[src/rtl/mgt_01_div_sequencer_pkg.sv]
// Shared types and constants for the divider sequencer: op encoding, FU state,
// sequencer FSM states and default widths.
package mgt_01_div_sequencer_pkg;

  typedef enum logic [1:0] {
    DIV_  = 2'd0,
    DIVU_ = 2'd1,
    REM_  = 2'd2,
    REMU_ = 2'd3
  } div_ops_e;

  typedef enum logic {
    FREE = 1'b0,
    BUSY = 1'b1
  } fu_state_e;

  typedef enum logic [2:0] {
    StIdle,
    StIssue,
    StWait,
    StFix,
    StDone
  } div_seq_state_e;

  localparam int unsigned XLEN_DEFAULT        = 32;
  localparam logic [XLEN_DEFAULT-1:0] XLEN_MIN = {1'b1, {(XLEN_DEFAULT-1){1'b0}}};
  localparam int unsigned WDOG_MARGIN         = 4;
  localparam int unsigned WDOG_CYCLES_DEFAULT = XLEN_DEFAULT + WDOG_MARGIN;

  function automatic logic op_is_signed(div_ops_e op);
    return (op == DIV_) || (op == REM_);
  endfunction

  function automatic logic op_is_rem(div_ops_e op);
    return (op == REM_) || (op == REMU_);
  endfunction

endpackage

[src/rtl/mgt_01_div_sequencer_if.sv]
// Request/result handshake bundle between the execute stage and the divider sequencer.
interface mgt_01_div_sequencer_if
  import mgt_01_div_sequencer_pkg::*;
#(
  parameter int unsigned XLEN = XLEN_DEFAULT
);
  logic            req_valid;
  logic            req_ready;
  div_ops_e        req_op;
  logic [XLEN-1:0] req_dividend;
  logic [XLEN-1:0] req_divisor;
  logic            res_valid;
  logic            res_ready;
  logic [XLEN-1:0] res_data;
  logic            res_err;

  modport master (
    output req_valid, req_op, req_dividend, req_divisor, res_ready,
    input  req_ready, res_valid, res_data, res_err
  );

  modport slave (
    input  req_valid, req_op, req_dividend, req_divisor, res_ready,
    output req_ready, res_valid, res_data, res_err
  );
endinterface

[src/rtl/mgt_01_div_special_case.sv]
// Combinational request screen: flags divide-by-zero and signed overflow, forms their
// direct results, and produces unsigned operand magnitudes for the datapath.
module mgt_01_div_special_case
  import mgt_01_div_sequencer_pkg::*;
#(
  parameter int unsigned XLEN = XLEN_DEFAULT
) (
  input  div_ops_e        op_i,
  input  logic [XLEN-1:0] dividend_i,
  input  logic [XLEN-1:0] divisor_i,
  output logic            zero_o,
  output logic            ovf_o,
  output logic            dvd_neg_o,
  output logic            dvs_neg_o,
  output logic [XLEN-1:0] special_data_o,
  output logic [XLEN-1:0] dvd_mag_o,
  output logic [XLEN-1:0] dvs_mag_o
);
  localparam logic [XLEN-1:0] MinVal = {1'b1, {(XLEN-1){1'b0}}};

  logic is_signed;
  logic is_rem;

  always_comb begin
    is_signed = op_is_signed(op_i);
    is_rem    = op_is_rem(op_i);
    dvd_neg_o = is_signed & dividend_i[XLEN-1];
    dvs_neg_o = is_signed & divisor_i[XLEN-1];
    dvd_mag_o = dvd_neg_o ? -dividend_i : dividend_i;
    dvs_mag_o = dvs_neg_o ? -divisor_i : divisor_i;
    zero_o    = (divisor_i == '0);
    ovf_o     = is_signed & (dividend_i == MinVal) & (divisor_i == '1);
    special_data_o = '0;
    if (zero_o) begin
      special_data_o = is_rem ? dividend_i : '1;
    end else if (ovf_o) begin
      special_data_o = is_rem ? '0 : MinVal;
    end
  end
endmodule

[src/rtl/mgt_01_div_sequencer.sv]
// Divider sequencer: screens special cases, drives the radix-2 datapath, applies sign fix-up
// and holds the result for writeback. MGT_01_DIV_REM_FUSE_EN adds a one-entry div/rem reuse.
module mgt_01_div_sequencer
  import mgt_01_div_sequencer_pkg::*;
#(
  parameter int unsigned XLEN        = XLEN_DEFAULT,
  parameter int unsigned WDOG_CYCLES = XLEN + WDOG_MARGIN
) (
  input  logic                   clk_i,
  input  logic                   rst_n_i,
  input  logic                   clk_en_i,
  input  logic                   flush_i,
  mgt_01_div_sequencer_if.slave  bus,
  output fu_state_e              fu_state_o,
  output logic                   div_start_o,
  output logic                   div_abort_o,
  output logic [XLEN-1:0]        div_dividend_o,
  output logic [XLEN-1:0]        div_divisor_o,
  input  logic                   div_done_i,
  input  logic [XLEN-1:0]        div_quotient_i,
  input  logic [XLEN-1:0]        div_remainder_i
);
  localparam int unsigned CntW = $clog2(WDOG_CYCLES + 1);
  localparam logic [CntW-1:0] CntLast = CntW'(WDOG_CYCLES - 1);

  div_seq_state_e  state_q;
  div_ops_e        op_q;
  logic            dvd_neg_q, dvs_neg_q;
  logic [XLEN-1:0] quo_q, rem_q;
  logic [CntW-1:0] cnt_q;
  logic            res_valid_q, res_err_q, start_q, abort_q;
  logic [XLEN-1:0] res_data_q, dvd_mag_q, dvs_mag_q;

  logic            sc_zero, sc_ovf, sc_special, sc_dvd_neg, sc_dvs_neg;
  logic [XLEN-1:0] sc_data, sc_dvd_mag, sc_dvs_mag;
  logic            accept, wdog_fire, fuse_hit;
  logic [XLEN-1:0] quo_fix, rem_fix, fix_data, fuse_data;

  mgt_01_div_special_case #(
    .XLEN (XLEN)
  ) u_special_case (
    .op_i           (bus.req_op),
    .dividend_i     (bus.req_dividend),
    .divisor_i      (bus.req_divisor),
    .zero_o         (sc_zero),
    .ovf_o          (sc_ovf),
    .dvd_neg_o      (sc_dvd_neg),
    .dvs_neg_o      (sc_dvs_neg),
    .special_data_o (sc_data),
    .dvd_mag_o      (sc_dvd_mag),
    .dvs_mag_o      (sc_dvs_mag)
  );

  assign bus.req_ready = (state_q == StIdle);
  assign accept        = bus.req_valid & bus.req_ready & clk_en_i & ~flush_i;
  assign sc_special    = sc_zero | sc_ovf;
  assign wdog_fire     = (state_q == StWait) & ~div_done_i & (cnt_q == CntLast);

  // Sign flags are already zero for unsigned ops, so no extra op gating is needed.
  always_comb begin
    quo_fix  = (dvd_neg_q ^ dvs_neg_q) ? -quo_q : quo_q;
    rem_fix  = dvd_neg_q ? -rem_q : rem_q;
    fix_data = op_is_rem(op_q) ? rem_fix : quo_fix;
  end

`ifdef MGT_01_DIV_REM_FUSE_EN
  logic            fuse_vld_q, fuse_signed_q;
  logic [XLEN-1:0] fuse_dvd_q, fuse_dvs_q, fuse_quo_q, fuse_rem_q, pend_dvd_q, pend_dvs_q;

  always_comb begin
    fuse_hit  = fuse_vld_q & (fuse_dvd_q == bus.req_dividend) & (fuse_dvs_q == bus.req_divisor) &
                (fuse_signed_q == op_is_signed(bus.req_op));
    fuse_data = op_is_rem(bus.req_op) ? fuse_rem_q : fuse_quo_q;
  end

  always_ff @(posedge clk_i or negedge rst_n_i) begin
    if (!rst_n_i) begin
      fuse_vld_q    <= 1'b0;
      fuse_signed_q <= 1'b0;
      fuse_dvd_q    <= '0;
      fuse_dvs_q    <= '0;
      fuse_quo_q    <= '0;
      fuse_rem_q    <= '0;
      pend_dvd_q    <= '0;
      pend_dvs_q    <= '0;
    end else if (clk_en_i) begin
      if (flush_i || wdog_fire || (accept && sc_special)) begin
        fuse_vld_q <= 1'b0;
      end else if (state_q == StFix) begin
        fuse_vld_q    <= 1'b1;
        fuse_signed_q <= op_is_signed(op_q);
        fuse_dvd_q    <= pend_dvd_q;
        fuse_dvs_q    <= pend_dvs_q;
        fuse_quo_q    <= quo_fix;
        fuse_rem_q    <= rem_fix;
      end
      if (accept) begin
        pend_dvd_q <= bus.req_dividend;
        pend_dvs_q <= bus.req_divisor;
      end
    end
  end
`else
  assign fuse_hit  = 1'b0;
  assign fuse_data = '0;
`endif

  always_ff @(posedge clk_i or negedge rst_n_i) begin
    if (!rst_n_i) begin
      state_q     <= StIdle;
      op_q        <= DIV_;
      dvd_neg_q   <= 1'b0;
      dvs_neg_q   <= 1'b0;
      quo_q       <= '0;
      rem_q       <= '0;
      cnt_q       <= '0;
      res_valid_q <= 1'b0;
      res_err_q   <= 1'b0;
      res_data_q  <= '0;
      start_q     <= 1'b0;
      abort_q     <= 1'b0;
      dvd_mag_q   <= '0;
      dvs_mag_q   <= '0;
    end else if (clk_en_i) begin
      start_q <= 1'b0;
      abort_q <= 1'b0;
      if (flush_i) begin
        state_q     <= StIdle;
        res_valid_q <= 1'b0;
        res_err_q   <= 1'b0;
        abort_q     <= (state_q == StWait);
      end else begin
        case (state_q)
          StIdle: begin
            if (accept) begin
              op_q      <= bus.req_op;
              dvd_neg_q <= sc_dvd_neg;
              dvs_neg_q <= sc_dvs_neg;
              res_err_q <= 1'b0;
              if (sc_special) begin
                state_q     <= StDone;
                res_valid_q <= 1'b1;
                res_data_q  <= sc_data;
              end else if (fuse_hit) begin
                state_q     <= StDone;
                res_valid_q <= 1'b1;
                res_data_q  <= fuse_data;
              end else begin
                state_q   <= StIssue;
                start_q   <= 1'b1;
                dvd_mag_q <= sc_dvd_mag;
                dvs_mag_q <= sc_dvs_mag;
              end
            end
          end
          StIssue: begin
            state_q <= StWait;
            cnt_q   <= '0;
          end
          StWait: begin
            if (div_done_i) begin
              quo_q   <= div_quotient_i;
              rem_q   <= div_remainder_i;
              state_q <= StFix;
            end else if (wdog_fire) begin
              abort_q     <= 1'b1;
              res_err_q   <= 1'b1;
              res_data_q  <= '0;
              res_valid_q <= 1'b1;
              state_q     <= StDone;
            end else begin
              cnt_q <= cnt_q + 1'b1;
            end
          end
          StFix: begin
            res_data_q  <= fix_data;
            res_valid_q <= 1'b1;
            state_q     <= StDone;
          end
          StDone: begin
            if (bus.res_ready) begin
              res_valid_q <= 1'b0;
              res_err_q   <= 1'b0;
              state_q     <= StIdle;
            end
          end
          default: state_q <= StIdle;
        endcase
      end
    end
  end

  // Pulses only ever appear on enabled cycles, even if the enable drops while one is pending.
  assign div_start_o    = start_q & clk_en_i;
  assign div_abort_o    = abort_q & clk_en_i;
  assign div_dividend_o = dvd_mag_q;
  assign div_divisor_o  = dvs_mag_q;
  assign bus.res_valid  = res_valid_q;
  assign bus.res_data   = res_data_q;
  assign bus.res_err    = res_err_q;
  assign fu_state_o     = (state_q == StIdle) ? FREE : BUSY;
endmodule

[src/flat_wrapper.sv]
// flat-port wrapper written by rule: the top's interface ports become plain ports
module mgt_01_div_sequencer_flat import mgt_01_div_sequencer_pkg::*;
#(
  parameter int unsigned XLEN        = XLEN_DEFAULT,
  parameter int unsigned WDOG_CYCLES = XLEN + WDOG_MARGIN
)
  (clk_i, rst_n_i, clk_en_i, flush_i, fu_state_o, div_start_o, div_abort_o, div_dividend_o, div_divisor_o, div_done_i, div_quotient_i, div_remainder_i, bus_req_valid, bus_req_op, bus_req_dividend, bus_req_divisor, bus_res_ready, bus_req_ready, bus_res_valid, bus_res_data, bus_res_err);
  mgt_01_div_sequencer_if #(.XLEN(XLEN)) bus_i ();
  input  logic clk_i;
  input  logic rst_n_i;
  input  logic clk_en_i;
  input  logic flush_i;
  output fu_state_e fu_state_o;
  output logic div_start_o;
  output logic div_abort_o;
  output logic [XLEN-1:0] div_dividend_o;
  output logic [XLEN-1:0] div_divisor_o;
  input  logic div_done_i;
  input  logic [XLEN-1:0] div_quotient_i;
  input  logic [XLEN-1:0] div_remainder_i;
  input wire logic [$bits(bus_i.req_valid)-1:0] bus_req_valid;
  input wire logic [$bits(bus_i.req_op)-1:0] bus_req_op;
  input wire logic [$bits(bus_i.req_dividend)-1:0] bus_req_dividend;
  input wire logic [$bits(bus_i.req_divisor)-1:0] bus_req_divisor;
  input wire logic [$bits(bus_i.res_ready)-1:0] bus_res_ready;
  output wire logic [$bits(bus_i.req_ready)-1:0] bus_req_ready;
  output wire logic [$bits(bus_i.res_valid)-1:0] bus_res_valid;
  output wire logic [$bits(bus_i.res_data)-1:0] bus_res_data;
  output wire logic [$bits(bus_i.res_err)-1:0] bus_res_err;
  assign bus_i.req_valid = bus_req_valid;
  assign bus_i.req_op = bus_req_op;
  assign bus_i.req_dividend = bus_req_dividend;
  assign bus_i.req_divisor = bus_req_divisor;
  assign bus_i.res_ready = bus_res_ready;
  assign bus_req_ready = bus_i.req_ready;
  assign bus_res_valid = bus_i.res_valid;
  assign bus_res_data = bus_i.res_data;
  assign bus_res_err = bus_i.res_err;
  mgt_01_div_sequencer #(.XLEN(XLEN), .WDOG_CYCLES(WDOG_CYCLES)) u_core (.clk_i(clk_i), .rst_n_i(rst_n_i), .clk_en_i(clk_en_i), .flush_i(flush_i), .bus(bus_i), .fu_state_o(fu_state_o), .div_start_o(div_start_o), .div_abort_o(div_abort_o), .div_dividend_o(div_dividend_o), .div_divisor_o(div_divisor_o), .div_done_i(div_done_i), .div_quotient_i(div_quotient_i), .div_remainder_i(div_remainder_i));
endmodule
[config.mk]
export PLATFORM = ihp-sg13g2
export DESIGN_NAME = mgt_01_div_sequencer_flat
export DESIGN_NICKNAME = d
export VERILOG_FILES = /design/src/rtl/mgt_01_div_sequencer_pkg.sv /design/src/rtl/mgt_01_div_sequencer_if.sv /design/src/rtl/mgt_01_div_special_case.sv /design/src/rtl/mgt_01_div_sequencer.sv /design/src/flat_wrapper.sv
export SDC_FILE = /design/constraint.sdc
export NUM_CORES = 1
export LEC_CHECK = 0
export ABC_AREA = 1
export BUFFER_PORTS_ARGS = -buffer_cell sg13g2_buf_2
export CAP_MARGIN = 20
export CORE_ASPECT_RATIO = 1.25
export CORE_UTILIZATION = 45
export DETAILED_ROUTE_END_ITERATION = 8
export PLACE_DENSITY_LB_ADDON = 0.08
export REMOVE_ABC_BUFFERS = 1
export SLEW_MARGIN = 10
export SYNTH_ARGS = -nofsm -noshare
export SYNTH_HDL_FRONTEND = slang
export SYNTH_SLANG_ARGS = --single-unit
[constraint.sdc]
create_clock -name clk_i -period 2.7 [get_ports clk_i]
set_input_delay 0.54 -clock clk_i [delete_from_list [all_inputs] [get_ports clk_i]]
set_output_delay 0.54 -clock clk_i [all_outputs]
set_load 0.05 [all_outputs]
==> results.sh, run 1 <==
export IMPL_run_status="complete, but fails checks"
export IMPL_violations="fanout limit"
export IMPL_start_util_pct=45.88
export IMPL_crit_chain="buf_2, nor2_2, nand4_1, nor3_2, nand2_2, nor2_2, nand2_2, nor2_2, nand2_2, nor2_2, nand3_1, nor3_2, nand3_1, nor3_2, nand3_1, buf_4, nand2_2, nor2_2, nor2b_2, buf_4, buf_2, nand2_1, nand2_1"
export IMPL_ctsLongestPathBuffers=3
export IMPL_synth_cell_types=30
export IMPL_ys_seq_area_share_pct=44.95
export IMPL_place_ws_ns=-0.1596
export IMPL_leakage_nw=1258
export IMPL_arrival_ns=2.74
export IMPL_ir_drop_v=0.006731
export IMPL_hold_slack_ns=0.2935
export IMPL_postSynthCellCount=1349
export IMPL_rows=60
export IMPL_drv_fanout=1
export IMPL_ys_ff_latch=176
export IMPL_finalClockSkew_ns=0.005936
export IMPL_tightestPinTransition_ns=0.3805
export IMPL_yosys_warnings=1
export IMPL_die_h_um=265.8
export IMPL_slowest_stage="nand4_1"
export IMPL_via_count=10202
export IMPL_critPathTopFamily="simple AND/OR/NAND/NOR gates"
export IMPL_drive_gt1_share_pct=22.15
export IMPL_synthesis_area_um2=19180
export IMPL_nNetsFinal=1879
export IMPL_cts_tree="done"
export IMPL_cap_viol_max_count=0
export IMPL_fin_ws_ns=0.2141
export IMPL_hp_class="flop to flop"
export IMPL_path_common_cell="nor2_2"
export IMPL_syn_to_final_growth_pct=23.45
export IMPL_first_pass_iters=5
export IMPL_grt_pass1_wl_mm=70.71
export IMPL_place_gp_congestion=0.5110
export IMPL_endpoint_kind="flop"
export IMPL_ant_nets=0
export IMPL_grt_pass1_vias=10503
export IMPL_power_total_w=0.01178
export IMPL_finalSetupViolCount=0
export IMPL_slowest_delay_ns=0.18
export IMPL_crit_type="primary input to flop"
export IMPL_post_dp_cell_area_um2=22030
export IMPL_relSlewSlack_pct=84.82
export IMPL_numPortBuffers=238
export IMPL_tap_cells=0
export IMPL_clock_latency_ns=0.38
export IMPL_route_detailed_drc=0
export IMPL_synth_avg_cell_area_um2=14.22
export IMPL_min_period_ns=2.486
export IMPL_clkTransAtPathRegs_ns=0.03
export IMPL_core_um2=41800
export IMPL_setup_tns_ns=0
export IMPL_crit_buf_inv=4
export IMPL_stdcell_area_um2=23680
export IMPL_grt_overflow_total=0
export IMPL_drt_iter0_markers=451
export IMPL_dp_hpwl_mm=38.55
export IMPL_cp_max_fo=7
export IMPL_grt_usage_pct=10.55
export IMPL_hold_viol=0
export IMPL_cts_buffers=49
export IMPL_timing_final_crit_share_pct=92.07
export IMPL_drt_wl_total_mm=46.96
export IMPL_grt_max_degree=17
export IMPL_synth_ff_type="dfrbpq_1"
export IMPL_cts_num_sinks=176
export IMPL_diodes=0
export IMPL_maxSlewViolCount=0
export IMPL_p_per_area_nw_per_um2=497.7
export IMPL_max_freq_mhz=402.3
export IMPL_antenna_found_initial=0
export IMPL_die_area_um2=58390
export IMPL_htreeDepth=5
export IMPL_pin_count=239
export IMPL_required_ns=2.96
export IMPL_die_w_um=219.7
export IMPL_worst_setup_path_start_kind="primary input"
export IMPL_wl_per_cell_um=26.74
export IMPL_via_per_inst=5.810
export IMPL_clockRootBuffer="buf_8"
-- power by group --
| part | internal (W) | switching, W | total [W] |
|---|---|---|---|
| combinational | 0.00128 | 0.00255 | 0.00382 |
| clock | 0.00178 | 0.000879 | 0.00266 |
| sequential | 0.00484 | 0.000465 | 0.00531 |
| total | 0.00789 | 0.00389 | 0.0118 |
-- layout make-up --
class / instances / area [um2]
repair buffers: 413 / 3700
flip-flops and latches: 176 / 8622
fillers: 2428 / 18130
multi-input cells: 976 / 9067
clock buffers: 49 / 1504
clock inverters: 16 / 87.09
inverters: 126 / 698.5
-- per-layer routing --
layer   global-route usage [%]  up-vias  routed length [um]
Metal2                   26.36     4619               25050
Metal4                 0.03030        0                1009
Metal3                   16.81      189               20900
Metal1                       -     5394                   -
Metal5                       0        -                   0
-- registers in the layout, indices dropped and copies added, names as in the netlist --
signal and count:
u_core.bus.res_data 32, u_core.div_dividend_o 32, u_core.div_divisor_o 32, u_core.quo_q 32
u_core.rem_q 32, u_core.cnt_q 6, u_core.state_q 3, u_core.abort_q 1
u_core.bus.res_err 1, u_core.bus.res_valid 1, u_core.dvd_neg_q 1, u_core.dvs_neg_q 1
u_core.op_q 1, u_core.start_q 1
-- cell families after synthesis --
logic type,share of synthesized area [%]
muxes,1.797
buffers and inverters,7.871
DFF,44.95
xor gates and xnor gates,4.541
and+or+nand+nor,26.99
AOI/OAI and AO/OA,13.85
-- worst paths after layout --
path | start | endpoint | slack [ns] | cells after the start
max in group asynchronous | rst_n_i | u_core.cnt_q[1] | 1.51 | 4
min in group asynchronous | rst_n_i | u_core.rem_q[25] | 0.41 | 1
setup / recovery | bus_req_divisor[0] | u_core.bus.res_data[8] | 0.21 | 23
setup reg to reg | u_core.quo_q[1] | u_core.bus.res_data[31] | 0.22 | 23
hold / removal | u_core.bus.res_data[4] | u_core.bus.res_data[4] | 0.29 | 2
hold reg to reg | u_core.bus.res_data[4] | u_core.bus.res_data[4] | 0.29 | 2
-- cells in the final DEF (no fill, tap or decap), drive strengths merged --
| cell | count |
|---|---|
| nand3 | 91 |
| xor2 | 20 |
| nand3b | 32 |
| nor2b | 6 |
| inv | 142 |
| and2 | 2 |
| dfrbpq | 176 |
| buf | 462 |
| nand2 | 208 |
| mux2 | 19 |
| a21oi | 185 |
| nand2b | 5 |
| a22oi | 3 |
| nor4 | 2 |
| nor2 | 196 |
| nor3 | 44 |
| nand4 | 17 |
| xnor2 | 40 |
| and3 | 3 |
| a21o | 3 |
| o21ai | 100 |
-- worst min-delay path, delay by kind of cell (launching register included) --
kind	cells	cell delay (ns)
flip-flops	1	0.18
AND/OR/NAND/NOR	2	0.08
-- cells in the mapped netlist, types with 10 or more instances --
cell / instances / area share [%]
inv_1: 125 / 3.5
mux2_1: 19 / 1.8
nor2_2: 10 / 0.57
xor2_1: 20 / 1.5
nand4_1: 17 / 0.96
nor3_2: 10 / 0.85
a21oi_1: 185 / 8.8
o21ai_1: 100 / 4.7
dfrbpq_1: 176 / 45
nor2_1: 186 / 7.0
buf_1: 48 / 1.8
nor3_1: 34 / 1.6
nand3_1: 91 / 4.3
xnor2_1: 40 / 3.0
nand2_2: 38 / 2.2
nand3b_1: 32 / 2.1
nand2_1: 170 / 6.4
-- per-stage QoR --
| step | instances | util [%] |
|---|---|---|
| 2_1_floorplan | 1278 | - |
| 3_3_place_gp | 1686 | 52.70 |
| 3_5_place_dp | 1686 | 52.70 |
| 4_1_cts | 1751 | 56.50 |
| 5_1_grt | 1756 | 56.64 |
| 6_report | 1756 | 56.64 |
-- timing repair --
action	4_1_cts	5_1_grt
setup buffers	0	5
gates resized for setup	0	4
endpoints found under the setup margin	0	7
hold buffers	0	0
(Power assumes the default switching activity.)
==> run 2, diff against run 1 <==
--- a/config.mk
+++ b/config.mk
@@ -9,6 +9,7 @@
 export BUFFER_PORTS_ARGS = -buffer_cell sg13g2_buf_2
 export CAP_MARGIN = 20
 export CORE_ASPECT_RATIO = 1.25
+export CORE_MARGIN = 20
 export CORE_UTILIZATION = 45
 export DETAILED_ROUTE_END_ITERATION = 8
 export PLACE_DENSITY_LB_ADDON = 0.08
==> run 2 against run 1 <==
The run still ends with fanout limit unresolved. Setup slack better by 0.057 ns. Maximum frequency up 2.4%. Combinational power about the same. Via count up 0.44%. Sequential share of layout area about the same.
==> results.sh, run 2 (synthesized netlist as in run 1, its figures left out) <==
export IMPL_hp_class="flop to flop"
export IMPL_critPathTopFamily="simple AND/OR/NAND/NOR gates"
export IMPL_setup_tns_ns=0
export IMPL_p_int_w=0.007889
export IMPL_arrival_ns=2.69
export IMPL_mostFrequentLayoutCell="buf_2"
export IMPL_grt_overflow_total=0
export IMPL_drt_wl_total_mm=47.17
export IMPL_min_period_ns=2.429
export IMPL_syn_to_final_growth_pct=23.48
export IMPL_place_gp_congestion=0.5586
export IMPL_hold_slack_ns=0.2889
export IMPL_htreeDepth=5
export IMPL_cts_buffers=49
export IMPL_run_status="complete, but fails checks"
export IMPL_pwr_share_clk_pct=22.5
export IMPL_cap_viol_max_count=0
export IMPL_p_per_area_nw_per_um2=496.7
export IMPL_grt_pass1_vias=10354
export IMPL_diodes=0
export IMPL_drive_gt1_share_pct=22.30
export IMPL_place_ws_ns=-0.04351
export IMPL_ant_nets=0
export IMPL_grt_usage_pct=10.15
export IMPL_wl_per_cell_um=26.77
export IMPL_required_ns=2.96
export IMPL_start_util_pct=45.88
export IMPL_crit_buf_inv=1
export IMPL_crit_type="flop to flop"
export IMPL_holdBufCountCts=0
export IMPL_rsz0062_at_grt="no"
export IMPL_relSlewSlack_pct=84.83
export IMPL_endpoint_kind="flop"
export IMPL_grt_pass1_wl_mm=71.05
export IMPL_p_comb_share_pct=32.4
export IMPL_max_freq_mhz=411.8
export IMPL_timing_final_crit_share_pct=89.95
export IMPL_cts_num_sinks=176
export IMPL_drv_fanout=1
export IMPL_tightestPinTransition_ns=0.3803
export IMPL_leakage_nw=1254
export IMPL_maxSlewViolCount=0
export IMPL_antenna_found_initial=0
export IMPL_cp_max_fo=6
export IMPL_core_um2=41800
export IMPL_die_h_um=270.8
export IMPL_numPortBuffers=238
export IMPL_hold_viol=0
export IMPL_grt_max_degree=17
export IMPL_finalClockSkew_ns=0.005590
export IMPL_nNetsFinal=1885
export IMPL_die_w_um=224.7
export IMPL_first_pass_iters=5
export IMPL_clock_latency_ns=0.37
export IMPL_slowest_delay_ns=0.23
export IMPL_dp_hpwl_mm=39.24
export IMPL_clockRootBuffer="buf_8"
export IMPL_clkTransAtPathRegs_ns=0.03
export IMPL_pin_count=239
export IMPL_ctsLongestPathBuffers=3
export IMPL_die_area_um2=60840
export IMPL_via_per_inst=5.816
export IMPL_p_switching_w=0.003874
export IMPL_path_common_cell="nand2_1"
export IMPL_crit_chain="nor2_2, nand4_1, nor3_2, nand2_1, nor2_1, nand2_2, nor3_2, nand4_1, buf_2, nor3_2, nand3_1, nand2_1, nand2_1, nand2_1, nand3_1, nand2_1, nand2_1, nand2_1, nand2_1, nand2_1"
export IMPL_swShare_pct=32.93
export IMPL_worst_setup_path_start_kind="flop"
export IMPL_violations="fanout limit"
export IMPL_cts_tree="done"
export IMPL_fin_ws_ns=0.2715
export IMPL_ir_drop_v=0.006611
export IMPL_route_detailed_drc=0
export IMPL_via_count=10247
export IMPL_rows=60
export IMPL_drt_iter0_markers=468
export IMPL_seqPwrFrac_pct=45.1
export IMPL_tap_cells=0
export IMPL_final_cell_mix="buf_2 (262), nor2_1 (185), a21oi_1 (185)"
export IMPL_finalSetupViolCount=0
export IMPL_slowest_stage="nand4_1"
==> run 2: cell count changes in the layout (fill, tap and decap cells not counted), sizes merged <==
cell / previous run / this run
buf: 462 / 468
==> run 2: repair_timing <==
item / CTS / global route
setup buffers: 0 / 6
resized for setup: 0 / 3
setup endpoints to repair: 0 / 7
==> run 2: per-stage QoR <==
| stage | area [um2] | total power [W] | util (%) | instances |
|---|---|---|---|---|
| floorplan | 18370 | 0.007783 | - | 1278 |
| global placement | 22030 | 0.009093 | 52.70 | 1691 |
| detailed placement | 22030 | 0.009144 | 52.70 | 1691 |
| CTS | 23620 | 0.01182 | 56.51 | 1756 |
| global route | 23680 | 0.01236 | 56.65 | 1762 |
| finish | 23680 | 0.01176 | 56.65 | 1762 |
==> run 2: path summary, 6_finish.rpt <==
path / startpoint / cells after the start / slack (ns) / endpoint
worst max-delay path: u_core.rem_q[0] / 20 / 0.27 / u_core.bus.res_data[29]
worst min-delay path: u_core.cnt_q[1] / 2 / 0.29 / u_core.cnt_q[1]
worst max register to register: u_core.rem_q[0] / 20 / 0.27 / u_core.bus.res_data[29]
worst min register to register: u_core.cnt_q[1] / 2 / 0.29 / u_core.cnt_q[1]
max in group asynchronous: rst_n_i / 4 / 1.58 / u_core.div_divisor_o[4]
min in group asynchronous: rst_n_i / 1 / 0.37 / u_core.quo_q[3]
==> run 2: worst register-to-register path, stage delays in order (launching register included) <==
cell      delay [ns]
dfrbpq_1        0.20
nor2_2          0.11
nand4_1         0.23
nor3_2          0.16
nand2_1         0.14
nor2_1          0.14
nand2_2         0.12
nor3_2          0.15
nand4_1         0.14
buf_2           0.12
nor3_2          0.18
nand3_1         0.11
nand2_1         0.09
nand2_1         0.06
nand2_1         0.04
nand3_1         0.07
nand2_1         0.06
nand2_1         0.07
nand2_1         0.05
nand2_1         0.05
nand2_1         0.03
==> run 2: area by class of cell <==
cell class	count	area, um2
multi-input cells	976	9063
fillers	2443	18120
clock buffers	49	1504
flip-flops and latches	176	8622
inverters	126	698.5
repair buffers	419	3709
clock inverters	16	87.09
==> run 2: routing by layer <==
layer   GRT usage, %  routed length [um]  part of all wire [%]
Metal5             0                  15                 0.032
Metal4             0                1264                   2.7
Metal3         16.27               21120                    45
Metal2         25.35               24770                    53
==> run 2: power by group through the flow <==
stage / clock network, W / registers [W] / logic (W)
finish: 0.00265 / 0.00530 / 0.00381
global route: 0.00280 / 0.00540 / 0.00417
CTS: 0.00268 / 0.00531 / 0.00383
detailed placement: 0 / 0.00533 / 0.00381
global placement: 0 / 0.00533 / 0.00377
floorplan: 0 / 0.00616 / 0.00162
